<file path="config.mk">
export PLATFORM = ihp-sg13g2
export DESIGN_NAME = mips_imem_loader_flat
export DESIGN_NICKNAME = d
export VERILOG_FILES = /design/src/rtl/mips_imem_loader_pkg.sv /design/src/rtl/mips_imem_loader_if.sv /design/src/rtl/mips_imem_loader_word_pack.sv /design/src/rtl/mips_imem_loader.sv /design/src/flat_wrapper.sv
export SDC_FILE = /design/constraint.sdc
export NUM_CORES = 1
export LEC_CHECK = 0
export ABC_AREA = 1
export ABC_CLOCK_PERIOD_IN_PS = 2700
export BUFFER_PORTS_ARGS = -buffer_cell sg13g2_buf_2
export CAP_MARGIN = 20
export CORE_MARGIN = 30
export CORE_UTILIZATION = 50
export DETAILED_ROUTE_END_ITERATION = 8
export GPL_ROUTABILITY_DRIVEN = 0
export PLACE_DENSITY = 0.86
export SLEW_MARGIN = 20
export SYNTH_ARGS = -nofsm -noshare
export SYNTH_HDL_FRONTEND = slang
export SYNTH_HIERARCHICAL = 1
export SYNTH_SLANG_ARGS = --single-unit
</file>
<file path="constraint.sdc">
create_clock -name clk -period 2.7 [get_ports clk]
set_clock_uncertainty 0.05 [all_clocks]
set_input_delay 0.54 -clock clk [delete_from_list [all_inputs] [get_ports clk]]
set_output_delay 0.54 -clock clk [all_outputs]
set_load 0.05 [all_outputs]
</file>
<file path="src/rtl/mips_imem_loader_pkg.sv">
// Shared constants and types for the MIPS instruction-memory loader slice.
package mips_pkg;

  localparam logic [5:0] OP_RTYPE = 6'h00;
  localparam logic [5:0] OP_LW    = 6'h23;
  localparam logic [5:0] OP_SW    = 6'h2B;
  localparam logic [5:0] OP_BEQ   = 6'h04;

  typedef enum logic [2:0] {
    REQ_RTYPE = 3'd0,
    REQ_LW    = 3'd1,
    REQ_SW    = 3'd2,
    REQ_BEQ   = 3'd3,
    REQ_NOP   = 3'd4
  } req_op_e;

  typedef enum logic [1:0] {
    IDLE = 2'd0,
    LOAD = 2'd1,
    FULL = 2'd2
  } state_e;

endpackage

</file>
<file path="src/rtl/mips_imem_loader_if.sv">
// Request stream and imem write bus between a boot source and the loader.
interface mips_imem_loader_if #(parameter int unsigned ADDR_W = 6);
  logic              in_valid;
  logic              in_ready;
  logic [2:0]        in_op;
  logic [4:0]        in_rs;
  logic [4:0]        in_rt;
  logic [4:0]        in_rd;
  logic [5:0]        in_funct;
  logic [15:0]       in_imm;
  logic              imem_we;
  logic [ADDR_W-1:0] imem_addr;
  logic [31:0]       imem_wdata;

  modport master (
    output in_valid, in_op, in_rs, in_rt, in_rd, in_funct, in_imm,
    input  in_ready, imem_we, imem_addr, imem_wdata
  );

  modport slave (
    input  in_valid, in_op, in_rs, in_rt, in_rd, in_funct, in_imm,
    output in_ready, imem_we, imem_addr, imem_wdata
  );
endinterface

</file>
<file path="src/rtl/mips_imem_loader_word_pack.sv">
// Combinational packer: symbolic request -> 32-bit MIPS word, plus illegal-op flag.
module mips_word_pack
  import mips_pkg::*;
(
  input  logic [2:0]  op,
  input  logic [4:0]  rs,
  input  logic [4:0]  rt,
  input  logic [4:0]  rd,
  input  logic [5:0]  funct,
  input  logic [15:0] imm,
  output logic [31:0] word,
  output logic        illegal
);

  always_comb begin
    word    = '0;
    illegal = 1'b0;
    case (op)
      REQ_RTYPE: word = {OP_RTYPE, rs, rt, rd, 5'b0, funct};
      REQ_LW:    word = {OP_LW, rs, rt, imm};
      REQ_SW:    word = {OP_SW, rs, rt, imm};
      REQ_BEQ:   word = {OP_BEQ, rs, rt, imm};
      REQ_NOP:   word = '0;
      default:   illegal = 1'b1;
    endcase
  end

endmodule

</file>
<file path="src/rtl/mips_imem_loader.sv">
// Instruction-memory loader: FSM, handshake, address counter and write register.
// Optional ILLEGAL_OP_TRAP_EN: illegal ops are swallowed and raise sticky err.
module mips_imem_loader
  import mips_pkg::*;
#(
  parameter int unsigned ADDR_W = 6
) (
  input  logic              clk,
  input  logic              reset,
  input  logic              start,
  input  logic              finish,
  mips_imem_loader_if.slave bus,
  output logic [ADDR_W:0]   count,
  output logic              full,
  output logic              err
);

  state_e            state, state_nx;
  logic              xfer;
  logic              wr_en;
  logic              last;
  logic              pack_illegal;
  logic [31:0]       pack_word;
  logic [ADDR_W-1:0] ptr;

  mips_word_pack u_pack (
    .op      (bus.in_op),
    .rs      (bus.in_rs),
    .rt      (bus.in_rt),
    .rd      (bus.in_rd),
    .funct   (bus.in_funct),
    .imm     (bus.in_imm),
    .word    (pack_word),
    .illegal (pack_illegal)
  );

  assign bus.in_ready = (state == LOAD);
  assign xfer         = bus.in_valid & bus.in_ready;
  assign last         = (ptr == '1);
`ifdef ILLEGAL_OP_TRAP_EN
  assign wr_en        = xfer & ~pack_illegal;
`else
  assign wr_en        = xfer;
  assign err          = 1'b0;
`endif

  always_ff @(posedge clk) begin
    if (reset) state <= IDLE;
    else       state <= state_nx;
  end

  always_comb begin
    state_nx = state;
    case (state)
      IDLE: if (start) state_nx = LOAD;
      LOAD: begin
        if (start)              state_nx = LOAD;
        else if (finish)        state_nx = IDLE;
        else if (wr_en && last) state_nx = FULL;
      end
      FULL: begin
        if (start)       state_nx = LOAD;
        else if (finish) state_nx = IDLE;
      end
      default: state_nx = IDLE;
    endcase
  end

  // start takes priority over any same-cycle transfer, so the request is dropped
  always_ff @(posedge clk) begin
    if (reset) begin
      ptr            <= '0;
      bus.imem_we    <= 1'b0;
      bus.imem_addr  <= '0;
      bus.imem_wdata <= '0;
      count          <= '0;
      full           <= 1'b0;
    end else begin
      bus.imem_we <= 1'b0;
      if (start) begin
        ptr           <= '0;
        bus.imem_addr <= '0;
        count         <= '0;
        full          <= 1'b0;
      end else if (wr_en) begin
        bus.imem_we    <= 1'b1;
        bus.imem_addr  <= ptr;
        bus.imem_wdata <= pack_illegal ? '0 : pack_word;
        ptr            <= ptr + ADDR_W'(1);
        count          <= count + (ADDR_W+1)'(1);
        if (last) full <= 1'b1;
      end
    end
  end

`ifdef ILLEGAL_OP_TRAP_EN
  always_ff @(posedge clk) begin
    if (reset)                     err <= 1'b0;
    else if (start)                err <= 1'b0;
    else if (xfer && pack_illegal) err <= 1'b1;
  end
`endif

endmodule

</file>
<file path="src/flat_wrapper.sv">
// flat-port wrapper written by rule: the top's interface ports become plain ports
module mips_imem_loader_flat import mips_pkg::*;
#(
  parameter int unsigned ADDR_W = 6
)
  (clk, reset, start, finish, count, full, err, bus_in_valid, bus_in_op, bus_in_rs, bus_in_rt, bus_in_rd, bus_in_funct, bus_in_imm, bus_in_ready, bus_imem_we, bus_imem_addr, bus_imem_wdata);
  mips_imem_loader_if #(.ADDR_W(ADDR_W)) bus_i ();
  input  logic clk;
  input  logic reset;
  input  logic start;
  input  logic finish;
  output logic [ADDR_W:0] count;
  output logic full;
  output logic err;
  input wire logic [$bits(bus_i.in_valid)-1:0] bus_in_valid;
  input wire logic [$bits(bus_i.in_op)-1:0] bus_in_op;
  input wire logic [$bits(bus_i.in_rs)-1:0] bus_in_rs;
  input wire logic [$bits(bus_i.in_rt)-1:0] bus_in_rt;
  input wire logic [$bits(bus_i.in_rd)-1:0] bus_in_rd;
  input wire logic [$bits(bus_i.in_funct)-1:0] bus_in_funct;
  input wire logic [$bits(bus_i.in_imm)-1:0] bus_in_imm;
  output wire logic [$bits(bus_i.in_ready)-1:0] bus_in_ready;
  output wire logic [$bits(bus_i.imem_we)-1:0] bus_imem_we;
  output wire logic [$bits(bus_i.imem_addr)-1:0] bus_imem_addr;
  output wire logic [$bits(bus_i.imem_wdata)-1:0] bus_imem_wdata;
  assign bus_i.in_valid = bus_in_valid;
  assign bus_i.in_op = bus_in_op;
  assign bus_i.in_rs = bus_in_rs;
  assign bus_i.in_rt = bus_in_rt;
  assign bus_i.in_rd = bus_in_rd;
  assign bus_i.in_funct = bus_in_funct;
  assign bus_i.in_imm = bus_in_imm;
  assign bus_in_ready = bus_i.in_ready;
  assign bus_imem_we = bus_i.imem_we;
  assign bus_imem_addr = bus_i.imem_addr;
  assign bus_imem_wdata = bus_i.imem_wdata;
  mips_imem_loader #(.ADDR_W(ADDR_W)) u_core (.clk(clk), .reset(reset), .start(start), .finish(finish), .bus(bus_i), .count(count), .full(full), .err(err));
endmodule
</file>
* Word level (Yosys, flattened, before mapping)
Cells that the tools add are included.
** Word-level totals
- Flip-flop bits (word level) :: 55
- Bits of input ports :: 45
- Output and inout bits :: 49
- Logic and storage cells :: 39
** Operators by class
- Add/subtract/negate cells :: 2
- Eq/ne operators :: 10
- Muxes and demuxes :: 10
- Bitwise operators :: 2
- Reduce and logical (&&, ||, !) cells :: 8
** Operator list (count)
- $pmux W32 S4 :: 1
- $mux W32 :: 1
- $mux W2 :: 6
- $add A7 B1 Y7 const B :: 1
- $add A6 B1 Y6 const B :: 1
- $eq A3 B2 Y1 const B :: 2
- $eq A6 B6 Y1 const B :: 1
- $pmux W2 S3 :: 1
- $reduce_or A5 Y1 :: 1
- $ne A4 B4 Y1 const B :: 1
- $reduce_and A2 Y1 :: 2
- $eq A3 B1 Y1 const B :: 1
- $eq A3 B3 Y1 const B :: 1
- $logic_not A3 Y1 :: 1
- $ne A3 B3 Y1 const B :: 1
- $reduce_and A3 Y1 :: 1
- $eq A2 B1 Y1 const B :: 1
- $eq A2 B2 Y1 const B :: 1
- $logic_not A2 Y1 :: 1
- $ne A2 B2 Y1 const B :: 1
- $reduce_or A2 Y1 :: 1
- $and A1 B1 Y1 :: 1
- $logic_and A1 B1 Y1 :: 1
- $mux W1 :: 1
- $not A1 Y1 :: 1

* Longest topological paths before layout
Gate-level depths: netlist (run 1).
- Depth in word-level cells :: 7
- Depth in mapped cells :: 8
- Mapped depth without buffers :: 7

* Hierarchy
Netlist (run 1), hierarchy kept.
** By module, submodules not included
- mips_imem_loader :: times used 1, cells each 264, area each 4403.5 µm²
- mips_word_pack :: times used 1, cells each 65, area each 611.5 µm²

* Worst setup path after synthesis (run 1)
No wires, ideal clock.
- Path type :: input-to-reg
- From :: in bus_in_op[0]
- To :: reg u_core/bus.imem_wdata[0] (netlist name)
- Library setup time :: 126 ps
- Arrival :: 1140 ps
- Path slack :: 1384 ps
- Cell stages on the path :: 7
- Path buffers :: 2
- Cells stage by stage :: nor2_2 buf_8 nor2_1 inv_1 buf_1 nand3_1 a21oi_1
** On the way
- Longest elaborated chain between the ends :: 3
** RTL lines
- start: declaration :: line flat_wrapper.sv:16 : input wire logic [$bits(bus_i.in_op)-1:0] bus_in_op;
- $eq A3 B2 Y1 (tied with other cells) :: line mips_imem_loader_word_pack.sv:18 : case (op)
- $pmux W32 S4 / $reduce_or A5 Y1 (equally long branches)
- $mux W32 (*) :: line mips_imem_loader.sv:88 : bus.imem_wdata <= pack_illegal ? '0 : pack_word;
Mark *: on every way between the ends. The rest lies on a longest branch, timed or not.
A chain may end at the register's enable or synchronous reset.

* Worst setup path in the final report (run 1)
- From :: in bus_in_valid
- To :: reg u_core/bus.imem_wdata[18] (netlist name)
** On the way
- Longest elaborated chain between the ends :: 2
** RTL lines
- start: declaration :: line flat_wrapper.sv:15 : input wire logic [$bits(bus_i.in_valid)-1:0] bus_in_valid;
- $and A1 B1 Y1 :: line mips_imem_loader.sv:38 : assign xfer = bus.in_valid & bus.in_ready;
- $reduce_and A2 Y1 (no source line)
Every way passes these cells.

==> flow_metrics.py, run 1 <==
metrics = {
    "yosys": {
        "yosys_warnings": 5,
        "synth_compound_area_frac": 0.0904,
        "yosysTopAreaCellShare": 0.537,
        "synth_seq_area_share": 0.537,
        "synthMuxAreaShare": 0,
        "ys_ff_latch": 55,
        "yosysUniqueCellTypes": 24,
        "yosys.area_share.simple": 0.275,
        "avgSynthCellArea_sq_um": 15.2,
        "synth_area_sq_um": 5020,
        "netlist_top_cells_area": "dfrbpq_1 (54%), nand3_1 (8.5%), o21ai_1 (4.9%)",
        "synth_comb_area_leader": "simple AND/OR/NAND/NOR gates",
        "yosys.area.top_type": "dfrbpq_1",
        "synthCells": 329,
        "synth-xor-area-share": 0,
    },
    "clocking": {
        "clock_latency_ns": 0.22,
        "cts_made_buffers": 9,
        "clkTransAtPathRegs_ns": 0.05,
        "clock-sinks": 55,
        "cts_root_buffer": "buf_4",
        "h-tree-depth": 3,
        "cts_setup_buffers": 0,
        "hold_buffers": 0,
        "clock_path_buffers": 2,
        "postCtsResizedCells": 0,
        "cts_tree": "built",
    },
    "drt": {
        "vias": 2546,
        "wirelength_mm": 11.3,
        "dr.pass1.iters": 4,
        "ant_nets": 0,
        "wl_metal2_mm": 6.28,
        "post-route-drc-count": 0,
        "wl_metal4_microns": 361,
        "drtIter0Drc": 189,
        "wire_per_inst_microns": 23.4,
        "via_per_inst": 5.28,
        "metal3_length_mm": 4.62,
    },
    "worst_setup_path": {
        "crit_path_start_kind": "primary input",
        "crit_arrival_ns": 1.67,
        "r2r_cells": 8,
        "worstSetupPathType": "primary input to flip-flop",
        "crit_path_end_kind": "flip-flop",
        "crit_required_ns": 2.75,
        "path_max_fanout": 8,
    },
    "die": {
        "start_util": 0.511,
        "dieArea_sq_um": 25600,
        "nWellTaps": 0,
        "fp.coreArea_sq_um": 9810,
        "ios": 94,
        "die_h_microns": 160,
        "rows": 26,
        "die_w_microns": 160,
    },
    "power": {
        "p_leak_nw": 249,
        "cellPowerDensity_nw_per_um2": 239,
        "peakVddDrop_v": 0.00246,
    },
    "final_layout": {
        "final_layout_size_suffix_gt1_frac": 0.253,
        "stdcell_area_sq_um": 6290,
        "final_cell_mix": "buf_2 (92), dfrbpq_1 (55), tiehi (55), nand3_1 (47), inv_1 (42)",
        "final_net_count": 528,
        "area_delta_synth_final_pct": 25.5,
        "layout_commonest_cell": "buf_2",
        "diodes": 0,
    },
    "sta": {
        "setup_tns_ns": 0,
        "worstMarginPinSlew_ns": 0.339,
        "period_needed_ns": 1.62,
        "hold_viol_final": 0,
        "rsz0062_at_grt": "no",
        "setup_viol": 0,
        "drv_slew": 0,
        "drv_fanout": 0,
        "timing.final.ws_setup_ns": 1.08,
        "timing.fmax_mhz": 617,
        "fin_hold_ws_ns": 0.244,
        "period_share": 0.600,
        "maxSlewHeadroom": 0.865,
    },
    "placement": {
        "dp_hpwl_mm": 9.59,
        "place_ws_ns": 0.842,
        "port_buffers": 92,
        "placed_area_sq_um": 6160,
    },
    "global_routing": {
        "grt_overflow_total": 0,
        "grt_max_degree": 9,
        "antenna_found_initial": 0,
        "grt_use_total": 0.0580,
        "grt_pass1_wl_mm": 16.7,
        "grt_pass1_vias": 2406,
    },
    "flow_run": {
        "cap_violations": 0,
    },
    "min_path": {
        "min_path_type": "flip-flop to flip-flop",
        "worstHoldPathCells": 2,
    },
    "outcome": {
        "status": "finished, final reports clean",
    },
}
==> cell families after synthesis <==
kind of cell | after synthesis
flops | 55
simple gates | 156
compound gates | 50
buf+inv | 65
other cells | 3
==> cell usage after synthesis <==
library cell,count
nor3_1,14
buf_2,5
buf_8,2
inv_2,1
tielo,2
nor3_2,1
and3_1,1
nand2_2,11
nand3_1,47
nor2b_1,18
nand4_1,4
nor4_1,2
nand2_1,30
inv_4,2
o21ai_1,27
dfrbpq_1,55
tiehi,1
nor2_1,22
nor2_2,4
buf_4,3
inv_1,41
a21oi_1,23
nor2b_2,2
buf_1,11
==> metrics by stage <==
step,total power [mW],cells,util
after detailed placement,1.23,472,0.627
after global routing,1.55,482,0.641
after CTS,1.51,482,0.641
after global placement,1.23,472,0.627
final,1.51,482,0.641
after floorplan,1.20,383,-
==> critical path, cell delays in order <==
cell	delay [ns]
buf_2	0.05
nand3_1	0.26
nor2_2	0.21
inv_1	0.16
buf_1	0.17
buf_1	0.16
nand3_1	0.06
o21ai_1	0.06
==> path summary, 6_finish.rpt <==
path,startpoint,slack [ns],end
max,bus_in_valid,1.08,u_core/bus.imem_wdata[18]
min,u_core/bus.imem_addr[3],0.24,u_core/bus.imem_addr[3]
max reg2reg,u_core/state[1],1.19,u_core/bus.imem_wdata[18]
min reg2reg,u_core/bus.imem_addr[3],0.24,u_core/bus.imem_addr[3]
==> flip-flops by register name (all words and copies together), names as in the netlist <==
signal                 flops
u_core/bus.imem_we         1
u_core/ptr                 6
u_core/count               7
u_core/full                1
u_core/bus.imem_wdata     32
u_core/bus.imem_addr       6
u_core/state               2
==> power by group <==
group          internal [mW]  switching [mW]
logic                 0.0387          0.0712
clock network          0.124           0.162
registers               1.11         0.00269
total                   1.27           0.236
==> routing by layer <==
layer,part of all wire,global-route usage,vias to the layer above
Metal1,-,-,1354
Metal2,0.56,0.153,1100
Metal3,0.41,0.0864,92
Metal4,0.032,0,0
Metal5,0,0,-
==> final cells by class <==
type / instances / area [sq um]
inverter: 44 / 252
multi-input combinational: 206 / 1830
tie: 57 / 414
clock inverter: 1 / 5.44
timing repair buffer: 110 / 965
clock buffer: 9 / 131
sequential: 55 / 2690
fill: 513 / 3520
(Power assumes the default switching activity.)
==> run 2: changes to the inputs <==
Settings changed: ABC_AREA 1 to 0, ABC_CLOCK_PERIOD_IN_PS 2700 to 1310, CORE_UTILIZATION 50 to 48.
Clock period 2.7 ns to 1.31 ns, I/O delays scaled along.
==> flow_metrics.py, run 2 <==
metrics = {
    "outcome": {
        "status": "finished, final reports clean",
    },
    "flow_run": {
        "cap_violations": 0,
    },
    "power": {
        "power.total_mw": 3.16,
        "p_leak_nw": 274,
        "cellPowerDensity_nw_per_um2": 482,
        "peakVddDrop_v": 0.00427,
    },
    "final_layout": {
        "final_net_count": 533,
        "fin_cells": 487,
        "regMostFlops": "u_core/bus.imem_wdata",
        "area_delta_synth_final_pct": 28.0,
        "top_regs": "u_core/bus.imem_wdata: 32 flops, u_core/count: 7 flops",
        "final_layout_size_suffix_gt1_frac": 0.242,
        "final_cell_mix": "buf_2 (97), dfrbpq_1 (55), tiehi (55), nand2_1 (47)",
        "layout_commonest_cell": "buf_2",
        "stdcell_area_sq_um": 6570,
        "diodes": 0,
        "largest_reg_flops": 32,
    },
    "worst_setup_path": {
        "cpMaxStageDelayCell": "dfrbpq_1",
        "slowest_delay_ns": 0.21,
        "crit_arrival_ns": 1.23,
        "path_max_fanout": 8,
        "crit_required_ns": 1.37,
        "worstSetupPathType": "flip-flop to flip-flop",
        "r2r_cells": 6,
        "crit_path_start_kind": "flip-flop",
        "crit_path_end_kind": "flip-flop",
        "critical_path.cell_chain": "nand3b_1 > buf_1 > buf_2 > or2_1 > xor2_1 > nor2_1",
    },
    "sta": {
        "rsz0062_at_grt": "no",
        "setup_tns_ns": 0,
        "hold_viol_final": 0,
        "timing.fmax_mhz": 849,
        "drv_fanout": 0,
        "drv_slew": 0,
        "setup_viol": 0,
        "period_share": 0.899,
        "worstMarginPinSlew_ns": 0.200,
        "maxSlewHeadroom": 0.920,
        "period_needed_ns": 1.18,
        "timing.final.ws_setup_ns": 0.132,
    },
    "drt": {
        "wl_metal2_mm": 6.63,
        "wirelength_mm": 11.1,
        "metal3_length_mm": 4.30,
        "post-route-drc-count": 0,
        "ant_nets": 0,
        "dr.pass1.iters": 4,
        "via_per_inst": 4.85,
        "wl_metal4_microns": 137,
        "vias": 2364,
        "wire_per_inst_microns": 22.7,
        "drtIter0Drc": 112,
    },
    "clocking": {
        "cts_root_buffer": "buf_4",
        "cts_setup_buffers": 0,
        "cts_tree": "built",
        "h-tree-depth": 3,
        "clock-sinks": 55,
        "hold_buffers": 0,
        "clock_path_buffers": 2,
        "cts_made_buffers": 9,
        "postCtsResizedCells": 0,
        "clock_latency_ns": 0.23,
        "clkTransAtPathRegs_ns": 0.05,
    },
    "global_routing": {
        "grt_pass1_vias": 2506,
        "grt_pass1_wl_mm": 17.1,
        "grt_overflow_total": 0,
        "grt_max_degree": 9,
        "grt_use_total": 0.0581,
        "antenna_found_initial": 0,
    },
    "yosys": {
        "netlist_top_cells_area": "dfrbpq_1 (53%), nand2_1 (6.6%), nor2b_1 (6.2%)",
        "synthTopCellsByCount": "dfrbpq_1 (55), nand2_1 (47), nor2b_1 (35), inv_1 (34), o21ai_1 (23)",
        "synth.most_common_cell": "dfrbpq_1",
        "yosys.area.top_type": "dfrbpq_1",
        "avgSynthCellArea_sq_um": 15.9,
        "synthCells": 323,
        "yosysTopAreaCellShare": 0.525,
        "ys_ff_latch": 55,
        "yosysUniqueCellTypes": 28,
        "synth_flop_cell": "dfrbpq_1",
        "synth_seq_area_share": 0.525,
        "yosys_warnings": 5,
        "synth_area_sq_um": 5130,
    },
    "die": {
        "start_util": 0.489,
        "dieArea_sq_um": 26700,
        "die_w_microns": 163,
        "rows": 27,
        "nWellTaps": 0,
        "die_h_microns": 163,
        "ios": 94,
        "fp.coreArea_sq_um": 10500,
    },
    "placement": {
        "placed_area_sq_um": 6430,
        "dp_cells": 477,
        "port_buffers": 92,
        "dp_hpwl_mm": 9.43,
        "place_ws_ns": 0.0233,
    },
    "min_path": {
        "worstHoldPathCells": 5,
        "min_path_type": "primary input to flip-flop",
    },
}
## run 2: layout make-up
cell class / instances / area [sq um]
Clock inverter: 1 / 5.44
Fill cell: 566 / 3920
Timing Repair Buffer: 122 / 1100
Clock buffer: 9 / 131
Sequential cell: 55 / 2690
Multi-Input combinational cell: 209 / 2040
Tie cell: 57 / 414
Inverter: 34 / 185
## run 2: critical path: cells and delay by family (launching register included)
family,cells,cell delay (ns)
and+or+nand+nor,3,0.37
buffers and inverters,2,0.32
DFF,1,0.21
xor gates and xnor gates,1,0.11
## run 2: kinds of logic (layout without fill, tap and decap cells)
kind of cell,after synthesis,in the layout,share of synthesized area
xor gates and xnor gates,14,14,0.0396
muxes,11,11,0.0414
buffers and inverters,56,166,0.0736
AOI/OAI and AO/OA,43,43,0.0760
other,3,57,0.00424
DFF,55,55,0.525
and+or+nand+nor,141,141,0.240
## run 2: final timing paths
check | startpoint | to | slack [ns]
setup / recovery | u_core/state[1] | u_core/ptr[1] | 0.13
hold reg to reg | u_core/bus.imem_wdata[29] | u_core/bus.imem_wdata[29] | 0.25
hold / removal | bus_in_imm[7] | u_core/bus.imem_wdata[7] | 0.21
setup reg to reg | u_core/state[1] | u_core/ptr[1] | 0.13
## run 2: per-stage QoR
stage | util | hold WS (ns)
final | 0.627 | 0.205
after global routing | 0.627 | 0.185
after CTS | 0.627 | 0.189
after detailed placement | 0.614 | 0.239
after global placement | 0.614 | 0.233
after floorplan | - | 0.233
## run 2: power by group
group / internal [mW] / switching (mW) / total (mW)
logic: 0.127 / 0.154 / 0.281
registers: 2.29 / 0.00686 / 2.29
clock network: 0.256 / 0.334 / 0.590
## run 2: layer usage
metal,GRT usage,vias up,share of wire
Metal5,0,-,0
Metal4,0,0,0.012
Metal3,0.0792,32,0.39
Metal2,0.163,1001,0.60
Metal1,-,1331,-
